This run uses the ASAP7 PDK with modified .lib files. The gates' delay, capacitance and power values were changed, so the results differ from those of the original ASAP7. The other PDK files (.lef, .gds, wire RC) are unchanged.

[config.mk]
export PLATFORM = asap7
export DESIGN_NAME = ddr_refresh_ctrl_flat
export DESIGN_NICKNAME = d
export VERILOG_FILES = /design/src/rtl/ddr_refresh_if.sv /design/src/rtl/ddr_refresh_ctrl.sv /design/src/flat_wrapper.sv
export SDC_FILE = /design/constraint.sdc
export NUM_CORES = 1
export LEC_CHECK = 0
export BUFFER_PORTS_ARGS = -buffer_cell BUFx2_ASAP7_75t_R
export CAP_MARGIN = 40
export CORE_MARGIN = 1
export CORE_UTILIZATION = 43
export CORNER = WC
export DETAILED_ROUTE_END_ITERATION = 8
export GPL_TIMING_DRIVEN = 0
export PLACE_DENSITY = 0.67
export SLEW_MARGIN = 10
export SYNTH_ARGS = -nofsm -noshare
export SYNTH_HDL_FRONTEND = slang
export SYNTH_SLANG_ARGS = --single-unit
export WC_NLDM_LIB_FILES = /design/modified/asap7sc7p5t_AO_RVT_SS_nldm_211120.lib /design/modified/asap7sc7p5t_INVBUF_RVT_SS_nldm_220122.lib /design/modified/asap7sc7p5t_OA_RVT_SS_nldm_211120.lib /design/modified/asap7sc7p5t_SIMPLE_RVT_SS_nldm_211120.lib /design/modified/asap7sc7p5t_SEQ_RVT_SS_nldm_220123.lib
[constraint.sdc]
# times in ps, capacitances in fF
create_clock -name CK_t -period 890 [get_ports CK_t]
set_input_delay 0 -clock CK_t [delete_from_list [all_inputs] [get_ports CK_t]]
set_output_delay 0 -clock CK_t [all_outputs]
set_load 2 [all_outputs]
[src/rtl/ddr_refresh_if.sv]
// Refresh handshake between the DDR4 command scheduler (master) and the refresh timer (slave).
interface ddr_refresh_if;
  logic       ini_done;
  logic       act_idle;
  logic       rw_idle;
  logic       clear_refresh;
  logic       refresh_almost;
  logic       refresh_rdy;
  logic       refresh_urgent;
  logic       busy;
  logic       refresh_done;
  logic [3:0] pend_cnt;

  modport master (
    output ini_done, act_idle, rw_idle, clear_refresh,
    input  refresh_almost, refresh_rdy, refresh_urgent, busy, refresh_done, pend_cnt
  );

  modport slave (
    input  ini_done, act_idle, rw_idle, clear_refresh,
    output refresh_almost, refresh_rdy, refresh_urgent, busy, refresh_done, pend_cnt
  );
endinterface

[src/rtl/ddr_refresh_ctrl.sv]
// tREFI/tRFC refresh timer with JEDEC postpone tracking; all flags registered (1-cycle response to inputs).
// Urgent refresh overrides idle backpressure; REF_PULL_IN_EN enables pull-in refresh credits.
module ddr_refresh_ctrl #(
  parameter int TREFI         = 6240,
  parameter int TRFC          = 280,
  parameter int ALMOST_WINDOW = 64,
  parameter int MAX_POSTPONE  = 8,
  parameter int CNT_W         = 16
) (
  input logic          CK_t,
  input logic          RESET_n,
  ddr_refresh_if.slave rif
);

  typedef enum logic [1:0] {IDLE, COUNT, REQ, RFC} state_t;

  localparam logic [CNT_W-1:0] TREFI_LAST = CNT_W'(TREFI - 1);
  localparam logic [CNT_W-1:0] TRFC_LAST  = CNT_W'(TRFC - 1);
  localparam logic [CNT_W-1:0] ALMOST_AT  = CNT_W'(TREFI - ALMOST_WINDOW);
  localparam logic [3:0]       PEND_MAX   = 4'(MAX_POSTPONE);

  state_t           state, state_nxt;
  logic [CNT_W-1:0] refresh_cnt, refresh_cnt_nxt;
  logic [CNT_W-1:0] rfc_cnt, rfc_cnt_nxt;
  logic [3:0]       pend, pend_nxt;
  logic             almost_q, almost_nxt;
  logic             rdy_q, urgent_q, busy_q;
  logic             done_q, done_nxt;
  logic             both_idle, urgent_now, wrap, clear_ok, due;
`ifdef REF_PULL_IN_EN
  logic [3:0]       credit, credit_nxt;
  logic [3:0]       idle_cnt, idle_cnt_nxt;
`endif

  assign both_idle  = rif.act_idle & rif.rw_idle;
  assign urgent_now = (pend == PEND_MAX);
  assign wrap       = (state != IDLE) && (refresh_cnt == TREFI_LAST);
  assign due        = urgent_now || ((pend != 4'd0) && both_idle);
`ifdef REF_PULL_IN_EN
  assign clear_ok   = (state == REQ) && rif.clear_refresh && ((pend != 4'd0) || (credit < PEND_MAX));
`else
  assign clear_ok   = (state == REQ) && rif.clear_refresh && (pend != 4'd0);
`endif

  always_ff @(posedge CK_t or negedge RESET_n) begin
    if (!RESET_n) begin
      state       <= IDLE;
      refresh_cnt <= '0;
      rfc_cnt     <= '0;
      pend        <= '0;
      almost_q    <= 1'b0;
      rdy_q       <= 1'b0;
      urgent_q    <= 1'b0;
      busy_q      <= 1'b0;
      done_q      <= 1'b0;
`ifdef REF_PULL_IN_EN
      credit      <= '0;
      idle_cnt    <= '0;
`endif
    end else begin
      state       <= state_nxt;
      refresh_cnt <= refresh_cnt_nxt;
      rfc_cnt     <= rfc_cnt_nxt;
      pend        <= pend_nxt;
      almost_q    <= almost_nxt;
      rdy_q       <= (state_nxt == REQ);
      urgent_q    <= (pend_nxt == PEND_MAX);
      busy_q      <= (state_nxt == RFC);
      done_q      <= done_nxt;
`ifdef REF_PULL_IN_EN
      credit      <= credit_nxt;
      idle_cnt    <= idle_cnt_nxt;
`endif
    end
  end

  always_comb begin
    state_nxt       = state;
    refresh_cnt_nxt = refresh_cnt;
    rfc_cnt_nxt     = rfc_cnt;
    pend_nxt        = pend;
    done_nxt        = 1'b0;
    almost_nxt      = 1'b0;
`ifdef REF_PULL_IN_EN
    credit_nxt      = credit;
    idle_cnt_nxt    = 4'd0;
`endif
    if (!rif.ini_done) begin
      // soft reset: everything returns to its post-reset value
      state_nxt       = IDLE;
      refresh_cnt_nxt = '0;
      rfc_cnt_nxt     = '0;
      pend_nxt        = '0;
`ifdef REF_PULL_IN_EN
      credit_nxt      = '0;
`endif
    end else begin
      if (state != IDLE)
        refresh_cnt_nxt = wrap ? '0 : refresh_cnt + CNT_W'(1);

      // a REF issued on the same cycle as an expiry services that expiry
      if (clear_ok && !wrap) begin
`ifdef REF_PULL_IN_EN
        if (pend != 4'd0) pend_nxt = pend - 4'd1;
        else              credit_nxt = credit + 4'd1;
`else
        pend_nxt = pend - 4'd1;
`endif
      end else if (wrap && !clear_ok) begin
`ifdef REF_PULL_IN_EN
        if (credit != 4'd0)         credit_nxt = credit - 4'd1;
        else if (pend < PEND_MAX)   pend_nxt = pend + 4'd1;
`else
        if (pend < PEND_MAX) pend_nxt = pend + 4'd1;
`endif
      end

      unique case (state)
        IDLE:  state_nxt = COUNT;
        COUNT: begin
          if (due) begin
            state_nxt = REQ;
`ifdef REF_PULL_IN_EN
          end else if ((pend == 4'd0) && both_idle) begin
            idle_cnt_nxt = (idle_cnt == 4'd15) ? idle_cnt : idle_cnt + 4'd1;
            if ((idle_cnt == 4'd15) && (credit < PEND_MAX))
              state_nxt = REQ;
`endif
          end
        end
        REQ: begin
          if (clear_ok) begin
            state_nxt   = RFC;
            rfc_cnt_nxt = '0;
          end else if (!urgent_now && !both_idle) begin
            state_nxt = COUNT;
          end
        end
        RFC: begin
          if (rfc_cnt == TRFC_LAST) begin
            done_nxt  = 1'b1;
            state_nxt = due ? REQ : COUNT;
          end else begin
            rfc_cnt_nxt = rfc_cnt + CNT_W'(1);
          end
        end
        default: state_nxt = IDLE;
      endcase
    end

    almost_nxt = (state_nxt != IDLE) && ((pend_nxt != 4'd0) || (refresh_cnt_nxt >= ALMOST_AT));
`ifdef REF_PULL_IN_EN
    if (credit_nxt != 4'd0) almost_nxt = 1'b0;
`endif
  end

  assign rif.refresh_almost = almost_q;
  assign rif.refresh_rdy    = rdy_q;
  assign rif.refresh_urgent = urgent_q;
  assign rif.busy           = busy_q;
  assign rif.refresh_done   = done_q;
  assign rif.pend_cnt       = pend;

endmodule

[src/flat_wrapper.sv]
// flat-port wrapper written by rule: the top's interface ports become plain ports
module ddr_refresh_ctrl_flat 
#(
  parameter int TREFI         = 6240,
  parameter int TRFC          = 280,
  parameter int ALMOST_WINDOW = 64,
  parameter int MAX_POSTPONE  = 8,
  parameter int CNT_W         = 16
)
  (CK_t, RESET_n, rif_ini_done, rif_act_idle, rif_rw_idle, rif_clear_refresh, rif_refresh_almost, rif_refresh_rdy, rif_refresh_urgent, rif_busy, rif_refresh_done, rif_pend_cnt);
  ddr_refresh_if rif_i ();
  input logic CK_t;
  input logic RESET_n;
  input wire logic [$bits(rif_i.ini_done)-1:0] rif_ini_done;
  input wire logic [$bits(rif_i.act_idle)-1:0] rif_act_idle;
  input wire logic [$bits(rif_i.rw_idle)-1:0] rif_rw_idle;
  input wire logic [$bits(rif_i.clear_refresh)-1:0] rif_clear_refresh;
  output wire logic [$bits(rif_i.refresh_almost)-1:0] rif_refresh_almost;
  output wire logic [$bits(rif_i.refresh_rdy)-1:0] rif_refresh_rdy;
  output wire logic [$bits(rif_i.refresh_urgent)-1:0] rif_refresh_urgent;
  output wire logic [$bits(rif_i.busy)-1:0] rif_busy;
  output wire logic [$bits(rif_i.refresh_done)-1:0] rif_refresh_done;
  output wire logic [$bits(rif_i.pend_cnt)-1:0] rif_pend_cnt;
  assign rif_i.ini_done = rif_ini_done;
  assign rif_i.act_idle = rif_act_idle;
  assign rif_i.rw_idle = rif_rw_idle;
  assign rif_i.clear_refresh = rif_clear_refresh;
  assign rif_refresh_almost = rif_i.refresh_almost;
  assign rif_refresh_rdy = rif_i.refresh_rdy;
  assign rif_refresh_urgent = rif_i.refresh_urgent;
  assign rif_busy = rif_i.busy;
  assign rif_refresh_done = rif_i.refresh_done;
  assign rif_pend_cnt = rif_i.pend_cnt;
  ddr_refresh_ctrl #(.TREFI(TREFI), .TRFC(TRFC), .ALMOST_WINDOW(ALMOST_WINDOW), .MAX_POSTPONE(MAX_POSTPONE), .CNT_W(CNT_W)) u_core (.CK_t(CK_t), .RESET_n(RESET_n), .rif(rif_i));
endmodule
[asap7_excerpts/config.mk]
# Excerpt of asap7/config.mk
# A value set with ?= is a default, which the design's own settings replace.
export DONT_USE_CELLS          = *x1p*_ASAP7* *xp*_ASAP7*
export DONT_USE_CELLS          += SDF* ICG*
export MIN_ROUTING_LAYER       ?= M2
export MIN_CLK_ROUTING_LAYER   ?= M4
export MAX_ROUTING_LAYER       ?= M7
[asap7_excerpts/tech.lef]
# Excerpt of asap7/lef/asap7_tech_1x_201209.lef
LAYER M2
  TYPE ROUTING ;
  DIRECTION HORIZONTAL ;
  WIDTH 0.018 ;
  PITCH 0.045 0.036 ;
END M2
LAYER M3
  TYPE ROUTING ;
  DIRECTION VERTICAL ;
  PITCH 0.036 ;
  WIDTH 0.018 ;
END M3
LAYER M4
  TYPE ROUTING ;
  DIRECTION HORIZONTAL ;
  PITCH 0.048 ;
  WIDTH 0.024 ;
END M4
LAYER M5
  TYPE ROUTING ;
  DIRECTION VERTICAL ;
  PITCH 0.048 ;
  WIDTH 0.024 ;
END M5
LAYER M6
  TYPE ROUTING ;
  DIRECTION HORIZONTAL ;
  PITCH 0.064 ;
  WIDTH 0.032 ;
END M6
LAYER M7
  TYPE ROUTING ;
  DIRECTION VERTICAL ;
  PITCH 0.064 ;
  WIDTH 0.032 ;
  TYPE ROUTING ;
  DIRECTION VERTICAL ;
END M7
# Excerpt of asap7/lef/asap7sc7p5t_28_R_1x_220121a.lef
SITE asap7sc7p5t
  CLASS CORE ;
  SIZE 0.054 BY 0.270 ;
END asap7sc7p5t
[asap7_excerpts/setRC.tcl]
# Excerpt of asap7/setRC.tcl
# kohm/um and fF/um, for estimates until the routed wires are extracted.
set_layer_rc -layer M2 -resistance 4.62311E-02 -capacitance 1.84542E-01
set_layer_rc -layer M3 -resistance 3.63251E-02 -capacitance 1.53955E-01
set_layer_rc -layer M4 -resistance 2.03083E-02 -capacitance 1.89434E-01
set_layer_rc -layer M5 -resistance 1.93005E-02 -capacitance 1.71593E-01
set_layer_rc -layer M6 -resistance 1.18619E-02 -capacitance 1.76146E-01
set_layer_rc -layer M7 -resistance 1.25311E-02 -capacitance 1.47030E-01
set_wire_rc -signal -resistance 3.23151E-02 -capacitance 1.73323E-01
set_wire_rc -clock -resistance 5.13971E-02 -capacitance 1.44549E-01
[asap7_excerpts/modified/cells.lib]
/* Modified .lib (not the original ASAP7 values) */
/* Excerpt of the modified library that the flow read. Cells: for some kinds of gate, the type with
   the most instances after synthesis (run 1). It also covers part of the worst setup path after
   synthesis (run 1). Delay tables are given for some arcs of that path, cut to the rows and columns
   near its slews and loads. Of an arc's conditions, only those that set its delay on the path are
   kept. The other tables are samples, cut to their first index points. Units and nominal
   conditions, the same in each file, are given once. Everything else is left out. */
/* /design/modified/asap7sc7p5t_AO_RVT_SS_nldm_211120.lib (modified) */
library (asap7sc7p5t_AO_RVT_SS_nldm_211120) {
  delay_model : table_lookup;
  capacitive_load_unit (1,ff);
  leakage_power_unit : "1pW";
  time_unit : "1ps";
  voltage_unit : "1V";
  input_threshold_pct_fall : 50;
  input_threshold_pct_rise : 50;
  nom_voltage : 0.63;
  output_threshold_pct_fall : 50;
  output_threshold_pct_rise : 50;
  slew_lower_threshold_pct_fall : 10;
  slew_lower_threshold_pct_rise : 10;
  slew_upper_threshold_pct_fall : 90;
  slew_upper_threshold_pct_rise : 90;
  lu_table_template (delay_template_7x7_x1) {
    variable_1 : input_net_transition;
    variable_2 : total_output_net_capacitance;
  }
  power_lut_template (power_template_7x7_x1) {
    variable_1 : input_transition_time;
    variable_2 : total_output_net_capacitance;
  }
  cell (AO21x1_ASAP7_75t_R) {
    area : 0.08748;
    leakage_power () {
      value : 1675.35;
    }
    pin (Y) {
      direction : output;
      function : "(A1 * A2) + (B)";
      timing () {
        related_pin : "B";
        timing_sense : positive_unate;
        timing_type : combinational;
        when : "(!A1 * A2)";
        cell_rise (delay_template_7x7_x1) {
          index_1 ("20, 40");
          index_2 ("0.72, 1.44");
          values ( \
            "35.2551, 42.1968", \
            "43.2543, 50.2946" \
          );
        }
      }
      internal_power () {
        related_pin : "B";
        when : "(!A1 * !A2)";
        rise_power (power_template_7x7_x1) {
          index_1 ("5, 10, 20");
          index_2 ("0.72, 1.44, 2.88");
          values ( \
            "0.0767877, 0.0793067, 0.0812318", \
            "0.0745634, 0.0771799, 0.0792869", \
            "0.0704738, 0.0727889, 0.0754103" \
          );
        }
      }
    }
    pin (A1) {
      direction : input;
      capacitance : 0.524796;
    }
    pin (A2) {
      direction : input;
      capacitance : 0.538817;
    }
    pin (B) {
      direction : input;
      capacitance : 0.539724;
    }
  }
}
/* /design/modified/asap7sc7p5t_INVBUF_RVT_SS_nldm_220122.lib (modified) */
library (asap7sc7p5t_INVBUF_RVT_SS_nldm_211120) {
  lu_table_template (delay_template_7x7_x1) {
    variable_1 : input_net_transition;
    variable_2 : total_output_net_capacitance;
  }
  cell (BUFx2_ASAP7_75t_R) {
    area : 0.0729;
    leakage_power () {
      value : 1980.2;
    }
    pin (Y) {
      direction : output;
      function : "A";
      timing () {
        related_pin : "A";
        timing_sense : positive_unate;
        timing_type : combinational;
        cell_rise (delay_template_7x7_x1) {
          index_1 ("5, 10, 20");
          index_2 ("1.44, 2.88");
          values ( \
            "32.2174, 39.2103", \
            "34.7215, 41.7458", \
            "39.464, 46.4249" \
          );
        }
      }
    }
    pin (A) {
      direction : input;
      capacitance : 0.552085;
    }
  }
  cell (INVx1_ASAP7_75t_R) {
    area : 0.04374;
    leakage_power () {
      value : 1103.17;
    }
    pin (Y) {
      direction : output;
      function : "!A";
      timing () {
        related_pin : "A";
        timing_sense : negative_unate;
        timing_type : combinational;
        cell_rise (delay_template_7x7_x1) {
          index_1 ("5, 10, 20");
          index_2 ("0.72, 1.44, 2.88");
          values ( \
            "14.5066, 21.35, 34.8629", \
            "17.09, 23.9806, 37.509", \
            "22.2066, 29.242, 42.8008" \
          );
        }
      }
    }
    pin (A) {
      direction : input;
      capacitance : 0.648218;
    }
  }
}
/* /design/modified/asap7sc7p5t_OA_RVT_SS_nldm_211120.lib (modified) */
library (asap7sc7p5t_OA_RVT_SS_nldm_211120) {
  lu_table_template (delay_template_7x7_x1) {
    variable_1 : input_net_transition;
    variable_2 : total_output_net_capacitance;
  }
  power_lut_template (power_template_7x7_x1) {
    variable_1 : input_transition_time;
    variable_2 : total_output_net_capacitance;
  }
  cell (OAI21x1_ASAP7_75t_R) {
    area : 0.11664;
    leakage_power () {
      value : 1546.46;
    }
    pin (Y) {
      direction : output;
      function : "(!A1 * !A2) + (!B)";
      timing () {
        related_pin : "A1";
        timing_sense : negative_unate;
        timing_type : combinational;
        cell_rise (delay_template_7x7_x1) {
          index_1 ("5, 10");
          index_2 ("0.72, 1.44");
          values ( \
            "14.3565, 18.7989", \
            "15.6968, 20.1181" \
          );
        }
      }
      internal_power () {
        related_pin : "B";
        when : "(!A1 * A2)";
        rise_power (power_template_7x7_x1) {
          index_1 ("5, 10, 20");
          index_2 ("0.72, 1.44");
          values ( \
            "0.361835, 0.366362", \
            "0.355404, 0.359921", \
            "0.34673, 0.352815" \
          );
        }
      }
    }
    pin (A1) {
      direction : input;
      capacitance : 1.54236;
    }
    pin (A2) {
      direction : input;
      capacitance : 1.31155;
    }
    pin (B) {
      direction : input;
      capacitance : 1.75134;
    }
  }
}
/* /design/modified/asap7sc7p5t_SIMPLE_RVT_SS_nldm_211120.lib (modified) */
library (asap7sc7p5t_SIMPLE_RVT_SS_nldm_211120) {
  lu_table_template (delay_template_7x7_x1) {
    variable_1 : input_net_transition;
    variable_2 : total_output_net_capacitance;
  }
  cell (AND3x1_ASAP7_75t_R) {
    area : 0.08748;
    leakage_power () {
      value : 1357.02;
    }
    pin (Y) {
      direction : output;
      function : "(A * B * C)";
    }
    pin (A) {
      direction : input;
      capacitance : 0.658402;
    }
    pin (B) {
      direction : input;
      capacitance : 0.61336;
    }
    pin (C) {
      direction : input;
      capacitance : 0.612412;
    }
  }
  cell (AND4x1_ASAP7_75t_R) {
    area : 0.10206;
    pin (Y) {
      direction : output;
      function : "(A * B * C * D)";
      timing () {
        related_pin : "D";
        timing_sense : positive_unate;
        timing_type : combinational;
        cell_rise (delay_template_7x7_x1) {
          index_1 ("40, 80");
          index_2 ("0.72, 1.44, 2.88");
          values ( \
            "76.1801, 86.1008, 102.855", \
            "84.439, 94.699, 111.763" \
          );
        }
      }
    }
    pin (A) {
      direction : input;
      capacitance : 0.663673;
    }
    pin (B) {
      direction : input;
      capacitance : 0.613129;
    }
    pin (C) {
      direction : input;
      capacitance : 0.608771;
    }
    pin (D) {
      direction : input;
      capacitance : 0.631777;
    }
  }
  cell (NAND2x1_ASAP7_75t_R) {
    area : 0.08748;
    leakage_power () {
      value : 1642.04;
    }
    pin (Y) {
      direction : output;
      function : "(!A) + (!B)";
      timing () {
        related_pin : "A";
        timing_sense : negative_unate;
        timing_type : combinational;
        cell_rise (delay_template_7x7_x1) {
          index_1 ("5, 10, 20");
          index_2 ("0.72, 1.44");
          values ( \
            "14.9452, 19.6842", \
            "16.5869, 21.3665", \
            "20.119, 24.8696" \
          );
        }
      }
    }
    pin (A) {
      direction : input;
      capacitance : 1.31336;
    }
    pin (B) {
      direction : input;
      capacitance : 1.31271;
    }
  }
  cell (NOR2x1_ASAP7_75t_R) {
    area : 0.08748;
    leakage_power () {
      value : 2164.05;
    }
    pin (Y) {
      direction : output;
      function : "(!A * !B)";
      timing () {
        related_pin : "B";
        timing_sense : negative_unate;
        timing_type : combinational;
        cell_rise (delay_template_7x7_x1) {
          index_1 ("40, 80");
          index_2 ("0.72, 1.44, 2.88");
          values ( \
            "28.0757, 36.8008, 50.6356", \
            "34.8203, 46.2959, 65.0229" \
          );
        }
      }
    }
    pin (A) {
      direction : input;
      capacitance : 0.977813;
    }
    pin (B) {
      direction : input;
      capacitance : 0.99388;
    }
  }
  cell (OR3x1_ASAP7_75t_R) {
    area : 0.08748;
    leakage_power () {
      value : 1802.61;
    }
    pin (Y) {
      direction : output;
      function : "(A) + (B) + (C)";
      timing () {
        related_pin : "C";
        timing_sense : positive_unate;
        timing_type : combinational;
        cell_fall (delay_template_7x7_x1) {
          index_1 ("40, 80");
          index_2 ("1.44, 2.88, 5.76");
          values ( \
            "78.221, 90.9076, 112.789", \
            "86.8443, 99.8396, 121.932" \
          );
        }
      }
    }
    pin (A) {
      direction : input;
      capacitance : 0.560163;
    }
    pin (B) {
      direction : input;
      capacitance : 0.521121;
    }
    pin (C) {
      direction : input;
      capacitance : 0.521652;
    }
  }
  cell (OR5x1_ASAP7_75t_R) {
    area : 0.11664;
    pin (Y) {
      direction : output;
      function : "(A) + (B) + (C) + (D) + (E)";
      timing () {
        related_pin : "C";
        timing_sense : positive_unate;
        timing_type : combinational;
        cell_fall (delay_template_7x7_x1) {
          index_1 ("80, 160, 320");
          index_2 ("0.72, 1.44, 2.88");
          values ( \
            "112.819, 122.88, 138.615", \
            "125.789, 136.298, 152.788", \
            "145.286, 156.372, 173.554" \
          );
        }
      }
    }
    pin (A) {
      direction : input;
      capacitance : 0.492719;
    }
    pin (B) {
      direction : input;
      capacitance : 0.443434;
    }
    pin (C) {
      direction : input;
      capacitance : 0.441858;
    }
    pin (D) {
      direction : input;
      capacitance : 0.443163;
    }
    pin (E) {
      direction : input;
      capacitance : 0.481103;
    }
  }
  cell (TIEHIx1_ASAP7_75t_R) {
    area : 0.04374;
    leakage_power () {
      value : 1.77178;
    }
    pin (H) {
      direction : output;
      function : "1";
    }
  }
  cell (XOR2x2_ASAP7_75t_R) {
    area : 0.16038;
    leakage_power () {
      value : 4344.82;
    }
    pin (Y) {
      direction : output;
      function : "(A * !B) + (!A * B)";
      timing () {
        related_pin : "A";
        timing_sense : positive_unate;
        timing_type : combinational;
        when : "!B";
        cell_rise (delay_template_7x7_x1) {
          index_1 ("5, 10");
          index_2 ("1.44, 2.88, 5.76");
          values ( \
            "48.5949, 57.5769, 73.0529", \
            "50.7377, 59.7005, 75.1655" \
          );
        }
      }
    }
    pin (A) {
      direction : input;
      capacitance : 1.23699;
    }
    pin (B) {
      direction : input;
      capacitance : 1.31569;
    }
  }
}
/* /design/modified/asap7sc7p5t_SEQ_RVT_SS_nldm_220123.lib (modified) */
library (asap7sc7p5t_SEQ_RVT_SS_nldm_220123) {
  lu_table_template (delay_template_7x7) {
    variable_1 : input_net_transition;
    variable_2 : total_output_net_capacitance;
  }
  power_lut_template (passive_power_template_7x1) {
    variable_1 : input_transition_time;
  }
  cell (DFFASRHQNx1_ASAP7_75t_R) {
    area : 0.37908;
    leakage_power () {
      value : 6006.59;
    }
    pin (QN) {
      direction : output;
      function : "IQN";
      timing () {
        related_pin : "CLK";
        timing_sense : non_unate;
        timing_type : rising_edge;
        cell_fall (delay_template_7x7) {
          index_1 ("5, 10, 20");
          index_2 ("2.88, 5.76");
          values ( \
            "163.114, 195.377", \
            "166.028, 198.269", \
            "171.81, 204.065" \
          );
        }
      }
    }
    pin (CLK) {
      direction : input;
      capacitance : 0.455681;
      internal_power () {
        when : "(!D * !RESETN * !SETN * !QN)";
        rise_power (passive_power_template_7x1) {
          index_1 ("5, 10");
          values ( \
            "0.163446, 0.162236" \
          );
        }
      }
    }
    pin (D) {
      direction : input;
      capacitance : 0.554202;
    }
    pin (RESETN) {
      direction : input;
      capacitance : 0.739226;
    }
    pin (SETN) {
      direction : input;
      capacitance : 1.07773;
    }
    ff (IQN,IQNN) {
      clear : "!SETN";
      clocked_on : "CLK";
      next_state : "!D";
      preset : "!RESETN";
    }
  }
}
# results with the modified .lib
The excerpt's cells in the synthesized netlist (run 1):

Cells by type
* DFFASRHQNx1: number 43, area 16.300 um^2
* INVx1: number 35, area 1.531 um^2
* AO21x1: number 25, area 2.187 um^2
* AND3x1: number 19, area 1.662 um^2
* NAND2x1: number 17, area 1.487 um^2
* OAI21x1: number 15, area 1.750 um^2
* OR3x1: number 15, area 1.312 um^2
* BUFx2: number 13, area 0.948 um^2
* AND4x1: number 9, area 0.919 um^2
* NOR2x1: number 9, area 0.787 um^2
* XOR2x2: number 4, area 0.642 um^2
* OR5x1: number 4, area 0.467 um^2
* TIEHIx1: number 1, area 0.044 um^2
* types not in the excerpt (18): number 66, area 7.275 um^2
* total: number 275, area 37.310 um^2

Worst setup path after synthesis (run 1), arc by arc:

OpenSTA, ideal clock, no wires.

* path type: reg-to-reg
* launch clock arrival: 0.0 ps

Arc by arc
* DFFASRHQNx1: timing arc CLK to QN, transitions rise to fall, slew at the input 0.0 ps, fanout 6, output load 4.07 fF, cell delay 173.5 ps
* OR5x1: timing arc C to Y, transitions fall to fall, slew at the input 111.8 ps, fanout 4, output load 2.81 fF, cell delay 143.5 ps
* OR5x1: timing arc E to Y, transitions fall to fall, slew at the input 70.0 ps, fanout 5, output load 3.29 fF, cell delay 143.1 ps
* OR3x1: timing arc C to Y, transitions fall to fall, slew at the input 76.9 ps, fanout 5, output load 3.72 fF, cell delay 105.6 ps
* OR3x1: timing arc C to Y, transitions fall to fall, slew at the input 70.6 ps, fanout 5, output load 4.17 fF, cell delay 107.6 ps
* NOR2x1: timing arc B to Y, transitions fall to rise, slew at the input 74.8 ps, fanout 2, output load 1.17 fF, cell delay 40.9 ps
* AND4x1: timing arc D to Y, transitions rise to rise, slew at the input 54.3 ps, fanout 1, output load 0.54 fF, cell delay 76.6 ps
* AO21x1: timing arc B to Y, transitions rise to rise, slew at the input 33.6 ps, fanout 1, output load 0.55 fF, cell delay 39.1 ps

* data arrival time: 829.9 ps
* required time: 832.4 ps
* path slack: 2.5 ps

# results with the modified .lib
==> metrics.txt, run 1 <==
Placed Instance Area=42.5 sq um; outcome=complete, no violations; setup repair after global routing missed its margin=false; register clock-pin slew on the reported worst setup and hold paths=79 ps; net switching share of the total power=0.382; post-synthesis instance total=~280; final cycle utilization of the critical path=0.975; data arrival at the endpoint of the critical path=944 ps; power dissipated by switching net loads=0.0187 mW; Critical Path Most Common Cell=OR3x1; master cell of the clock root buffer=BUFx2; remaining design rule violation count=0; die outline area=128 sq um; Detailed Routing Iterations Pass 1=3; Worst EP required=966 ps; maximum single-stage delay on the critical path=175 ps; number of input and output port buffers inserted=14; Final ANT Viol Nets=0; Final Power=0.0490 mW; element type at the critical path start=flip-flop; Final Slew Violations=0; CTS tree=built; summed area of non-filler cells in the final layout=44.7 sq um; initial core utilization=0.438; max-capacitance violation count=0; diode count=0; final hold vios=0; total number of vias=2658; height of the chip=11.3 um; fin util=0.524; total global routing overflow=0; post-route minimum period=between 800 and 900 ps; Max H-tree Level=2; relative slew slack=0.505; IO Pins=15; core region area=approximately 85 sq um; cell at the slowest stage of the critical path=DFFASRHQNx1; synth-to-layout area growth=19.7%; Tightest Pin Transition=159 ps; ratio of total power to cell area=roughly 1100 mW/mm^2; worst clock skew=approximately 12 ps; worst flop-to-flop path startpoint=u_core.state[0]; global-route wire length before repair=1070 um; number of storage elements in the synthesis netlist=43; reg-to-reg slack, setup=22 ps; later-pin clock latency in the skew report=111 ps; fraction of power consumed by the clock network=0.447; endpoint type of the worst setup path=flip-flop; pin count of the biggest net entering global routing=18; total half-perimeter wirelength after legalization and detailed placement=roughly 470 um; combinational group share of total power=0.157; cells along the critical path=BUFx4f -> AO211x2 -> OR3x1 -> OR5x1 -> OR3x1 -> XOR2x2 -> AND2x2 -> OR4x1; routed wire length=631 um; setup-violating endpoint count in the final report=0; Netlist Area Pre-Place=37.3 sq um; number of sinks driven by the clock tree=43; worst vdd rail ir drop=494 uV; fraction of power consumed by sequential logic=0.396; instance count after placement with tap cells included=approximately 400; average detailed-routed wire length per instance=1.47 um; Max Freq=1.15 GHz; share of synthesized area occupied by flip-flops and latches=0.437; Bufs on Longest Clock Path=2; worst hold path class=input pin to asynchronous set/reset pin; Power Internal=0.0297 mW; number of CTS-inserted buffers=5; vias per cell=6.18; x dimension of the die=11.3 um; layout cell share with drive strength beyond 1=0.298; CP max FO=8; worst hold-check slack=20.1 ps; Crit Path Class=flip-flop to flip-flop; standard-cell rows=34; cell depth of the worst flop-to-flop path=8; fin cells=430; 1st-iter DRT viols=45; via count of the first global-routing pass=2457; Synth Area per Inst=0.136 sq um; GP Congestion=0.547; warning count from the yosys run=1; leakage component of the power=585 nW; Synth cell types=31; overall routing resource usage=0.0649; layout net count=roughly 370; worst flop-to-flop path endpoint=u_core.rif.refresh_almost
-- final cells by class --
cell class / count / area, sq um
tap: 68 / 1.98
clock buffer: 6 / 0.437
fill: 469 / 40.6
sequential: 43 / 16.3
timing repair buffer: 38 / 2.99
tie: 43 / 1.88
buffer: 15 / 1.21
clock inverter: 1 / 0.0729
inverter: 35 / 1.53
multi-input combinational: 181 / 18.3
-- cell usage after synthesis, drive strengths merged --
| library cell | count | area [sq um] |
|---|---|---|
| AOI21 | 3 | 0.350 |
| OR2 | 7 | 0.612 |
| XOR2 | 4 | 0.642 |
| NAND2 | 17 | 1.49 |
| AND3 | 20 | 1.76 |
| BUF | 15 | 1.21 |
| AO32 | 3 | 0.350 |
| OR4 | 7 | 0.714 |
| DFFASRHQN | 43 | 16.3 |
| AND4 | 9 | 0.919 |
| NAND3 | 1 | 0.160 |
| AO211 | 1 | 0.233 |
| AO22 | 1 | 0.131 |
| AO21 | 25 | 2.19 |
| OA31 | 1 | 0.219 |
| AND2 | 17 | 1.49 |
| AND5 | 5 | 0.583 |
| OA211 | 2 | 0.233 |
| NOR3 | 1 | 0.160 |
| OA21 | 10 | 1.02 |
| OR5 | 4 | 0.467 |
| INV | 35 | 1.53 |
| TIEHI | 1 | 0.0437 |
| OR3 | 15 | 1.31 |
| OAI21 | 15 | 1.75 |
| NOR2 | 9 | 0.787 |
| AOI211 | 1 | 0.175 |
| XNOR2 | 3 | 0.481 |
-- per-stage QoR --
stage	setup WS (ps)	setup TNS, ps
after floorplan	2.48	0
after global placement	-30.3	-39.8
after detailed placement	-37.2	-53.7
after CTS	0.528	0
after global routing	5.78	0
final	22.1	0
-- worst max-delay path: cells and delay by family, from the launching register on --
kind                      cells  cell delay [ps]
and+or+nand+nor               5              416
DFF                           1              175
xor gates and xnor gates      1               89
AOI/OAI and AO/OA             1               84
buffers and inverters         1               66
-- layout by cell type, fill, tap and decap left out, drive strengths merged, types with 2 or more instances in the layout --
cell type,Yosys,routed
AND3,20,20
OR3,15,15
AO21,25,25
XNOR2,3,3
OAI21,15,15
NAND2,17,17
INV,35,36
DFFASRHQN,43,43
XOR2,4,4
OR5,4,4
AND5,5,5
TIEHI,1,43
AO32,3,3
BUF,15,59
AND2,17,17
AND4,9,9
OA21,10,10
AOI21,3,3
NOR2,9,9
OA211,2,2
OR4,7,7
OR2,7,7
-- state kept, by name, summed over array words and instances, names as in the netlist --
name                       flops
u_core.rfc_cnt                16
u_core.state                   2
u_core.rif.refresh_done        1
u_core.refresh_cnt            16
u_core.rif.refresh_almost      1
u_core.rif.pend_cnt            4
u_core.rif.refresh_urgent      1
u_core.rif.busy                1
u_core.rif.refresh_rdy         1
-- power groups by stage --
stage | logic (mW) | registers [mW] | clock network (mW)
6_report | 0.00770 | 0.0194 | 0.0219
3_3_place_gp | 0.00630 | 0.0201 | 0
4_1_cts | 0.00762 | 0.0194 | 0.0226
5_1_grt | 0.00813 | 0.0195 | 0.0240
3_5_place_dp | 0.00685 | 0.0201 | 0
2_1_floorplan | 0.00459 | 0.0201 | 0
-- layer usage --
layer / global-route usage / wire length, um / vias up / part of all wire
M1: - / - / 1073 / -
M2: 0.153 / 250 / 1471 / 0.40
M3: 0.130 / 315 / 99 / 0.50
M4: 0.0167 / 50 / 15 / 0.079
M5: 0.0177 / 14 / 0 / 0.022
M6: 0 / 0 / 0 / 0
M7: 0 / 0 / - / 0
-- cell families after synthesis --
group                  after synthesis  synth area share
AND/OR/NAND/NOR                    112             0.280
AO/OA/AOI/OAI                       62             0.178
flip-flops                          43             0.437
XOR/XNOR                             7            0.0301
buffers and inverters               50            0.0735
other                                1           0.00117
-- what timing repair did --
item	CTS	global route
setup buffers	4	5
endpoints found under the hold margin	52	1
hold buffers	12	1
pin swaps	1	3
setup endpoints to repair	3	3
gates resized for setup	0	2
gates cloned	0	0
-- how the worst max path moves through the flow --
stage                      start                   endpoint  depth (start not counted)  slack, ps
4_1_cts        u_core.rfc_cnt[0]         u_core.rfc_cnt[15]                          7        0.5
5_1_grt          u_core.state[0]  u_core.rif.refresh_almost                          8          6
6_report         u_core.state[0]  u_core.rif.refresh_almost                          8         22
3_5_place_dp   u_core.rfc_cnt[0]         u_core.rfc_cnt[15]                          7        -37
3_3_place_gp   u_core.rfc_cnt[1]         u_core.rfc_cnt[15]                          7        -30
2_1_floorplan  u_core.rfc_cnt[1]         u_core.rfc_cnt[15]                          7          2
(Power assumes the default switching activity.)
==> run 2, diff against run 1 <==
- CELL_PAD_IN_SITES_DETAIL_PLACEMENT: unset -> 1
- CELL_PAD_IN_SITES_GLOBAL_PLACEMENT: unset -> 1
- CORE_ASPECT_RATIO: unset -> 0.9
- PLACE_DENSITY: 0.67 -> 0.78
# results with the modified .lib
==> run 2 against run 1 <==
Effect of this change:
- clock skew increased by 1.1 ps
- critical endpoint unchanged
- count of clock-buffer cells in the layout unchanged
- utilization increased by 0.87 points
- largest power group unchanged
- clock power increased by 21%
- sequential power about the same
- largest cell class unchanged
- register-to-register slack got worse by 5 ps
==> metrics.txt, run 2 (synthesized netlist as in run 1, its figures left out) <==
final cycle utilization of the critical path=0.981 (+0.00580); M3 wire length=357 um (+13%); Detailed Routing Iterations Pass 1=2 (-1); vias per cell=6.49 (+5.0%); synth-to-layout area growth=20.5%; fraction of power consumed by sequential logic=0.363 (-0.033); Max Freq=1.15 GHz (-0.59%); fraction of power consumed by the clock network=0.493 (+0.046); worst clock skew=13.1 ps (+1.13 ps); commonest non-fill, non-tap cell in the layout=BUFx2; number of input and output port buffers inserted=14 (unchanged); combinational group share of total power=0.145 (-0.012); setup-violating endpoint count in the final report=0 (unchanged); via count of the first global-routing pass=2683 (+9.2%); Final Power=0.0536 mW (+9.3%); post-route minimum period=873 ps (+5.16 ps); height of the chip=10.8 um (-4.2%); global-route wire length before repair=1210 um (+13%); total global routing overflow=0 (unchanged); Power Internal=0.0329 mW (+11%); final-layout setup total negative slack=0 ps (unchanged); total number of vias=2792 (+5.0%); wire length the detailed router placed on M2=303 um (+21%); highest routing layer actually used=M5; Crit Path Class=flip-flop to flip-flop; x dimension of the die=11.8 um (+4.5%); setup repair after global routing missed its margin=true; net switching share of the total power=0.375 (-0.00722); Final ANT Viol Nets=0 (unchanged); standard-cell rows=32 (-5.9%); routed wire length=718 um (+14%); 1st-iter DRT viols=101 (+120%); core region area=84.4 sq um (-0.96%); element type at the critical path start=flip-flop; total half-perimeter wirelength after legalization and detailed placement=525 um (+11%); Worst EP required=971 ps (+5 ps); number of sinks driven by the clock tree=43 (unchanged); remaining design rule violation count=0 (unchanged); initial core utilization=0.442 (+0.00423); power dissipated by switching net loads=0.0201 mW (+7.2%); ratio of total power to cell area=1190 mW/mm^2 (+8.5%); Tightest Pin Transition=154 ps (-4.50 ps); layout net count=371 (+0.82%); overall routing resource usage=0.0710 (+0.00615); CTS tree=built; register clock-pin slew on the reported worst setup and hold paths=85 ps (+6 ps); M4 wirelength from detailed routing=45 um (-10%); number of CTS-inserted buffers=5 (unchanged); worst vdd rail ir drop=666 uV (+35%); most frequent cells in the layout=BUFx2 (56), DFFASRHQNx1 (43), TIEHIx1 (43); Max H-tree Level=2 (unchanged); Final Slew Violations=0 (unchanged); relative slew slack=0.519 (+0.0140); IO Pins=15 (unchanged); die outline area=128 sq um (about the same); max-capacitance violation count=0 (unchanged); data arrival at the endpoint of the critical path=954 ps (+10 ps); master cell of the clock root buffer=BUFx2; worst hold path class=input pin to asynchronous set/reset pin; diode count=0 (unchanged); layout cell share with drive strength beyond 1=0.309 (+0.0104); endpoint type of the worst setup path=flip-flop; final hold vios=0 (unchanged); leakage component of the power=596 nW (+1.9%); later-pin clock latency in the skew report=117 ps (+6 ps); pin count of the biggest net entering global routing=18 (unchanged); Bufs on Longest Clock Path=2 (unchanged); outcome=complete, no violations; GP Congestion=0.535 (-2.3%); average detailed-routed wire length per instance=1.67 um (+14%); CP max FO=5 (-3)
[run 2: cell count changes in the layout (fill, tap and decap cells not counted)]
cell | before | now
BUFx2 | 54 | 56
INVx2 | 0 | 1
OR3x1 | 13 | 12
BUFx12 | 0 | 1
BUFx10 | 1 | 0
OR3x2 | 2 | 3
BUFx8 | 0 | 1
[run 2: layout make-up]
type | count | area, sq um
sequential | 43 | 16.3
fill | 600 | 39.5
clock inverter | 2 | 0.131
timing repair buffer | 41 | 3.24
tap | 64 | 1.87
inverter | 35 | 1.53
buffer | 15 | 1.21
tie | 43 | 1.88
multi-input combinational | 181 | 18.3
clock buffer | 6 | 0.539
[run 2: power groups by stage]
stage | Combinational, mW | Sequential, mW | Clock (mW)
after global placement | 0.00632 | 0.0201 | 0
final | 0.00775 | 0.0194 | 0.0264
after CTS | 0.00771 | 0.0194 | 0.0266
after floorplan | 0.00459 | 0.0201 | 0
after global routing | 0.00820 | 0.0195 | 0.0280
after detailed placement | 0.00693 | 0.0201 | 0
[run 2: worst max-delay path, cell delays in order, from the launching register on]
cell and delay [ps]:
DFFASRHQNx1 215, OR3x1 106, OR3x2 107, OR5x1 137
OR3x1 93, XOR2x2 89, AND2x2 52, OR4x1 39
[run 2: through the flow]
stage	utilization	hold WS [ps]	setup WS, ps	std cells	cell area, sq um
after global placement	0.498	79.8	-32.6	395	42.0
after floorplan	-	-44.3	2.48	317	39.1
after global routing	0.532	10.2	-0.386	430	45.0
after CTS	0.525	13.7	-5.32	422	44.3
after detailed placement	0.502	1.77	-39.2	397	42.4
final	0.532	12.6	16.9	430	45.0
[run 2: worst paths after layout]
check                                      startpoint                        end  slack (ps)  cells past startpoint
min in group CK_t                   rif_clear_refresh            u_core.state[1]          13                      6
max in group asynchronous                     RESET_n            u_core.rif.busy         652                      8
worst max register to register  u_core.refresh_cnt[2]  u_core.rif.refresh_almost          17                      7
worst max-delay path            u_core.refresh_cnt[2]  u_core.rif.refresh_almost          17                      7
worst min register to register      u_core.rfc_cnt[9]          u_core.rfc_cnt[9]         158                      1
worst min-delay path                          RESET_n     u_core.refresh_cnt[10]          13                      6
[run 2: routing by layer]
layer / GRT usage / vias up
M7: 0 / -
M5: 0.0156 / 0
M2: 0.173 / 1589
M4: 0.0174 / 15
M3: 0.141 / 108
M6: 0 / 0
M1: - / 1080
[run 2: repair_timing]
item	4_1_cts	5_1_grt
hold buffers	13	0
pin swaps	2	5
endpoints found under the setup margin	3	4
gates resized for setup	0	3
hold endpoints to repair	54	0
setup buffers	4	8
cloned	0	0
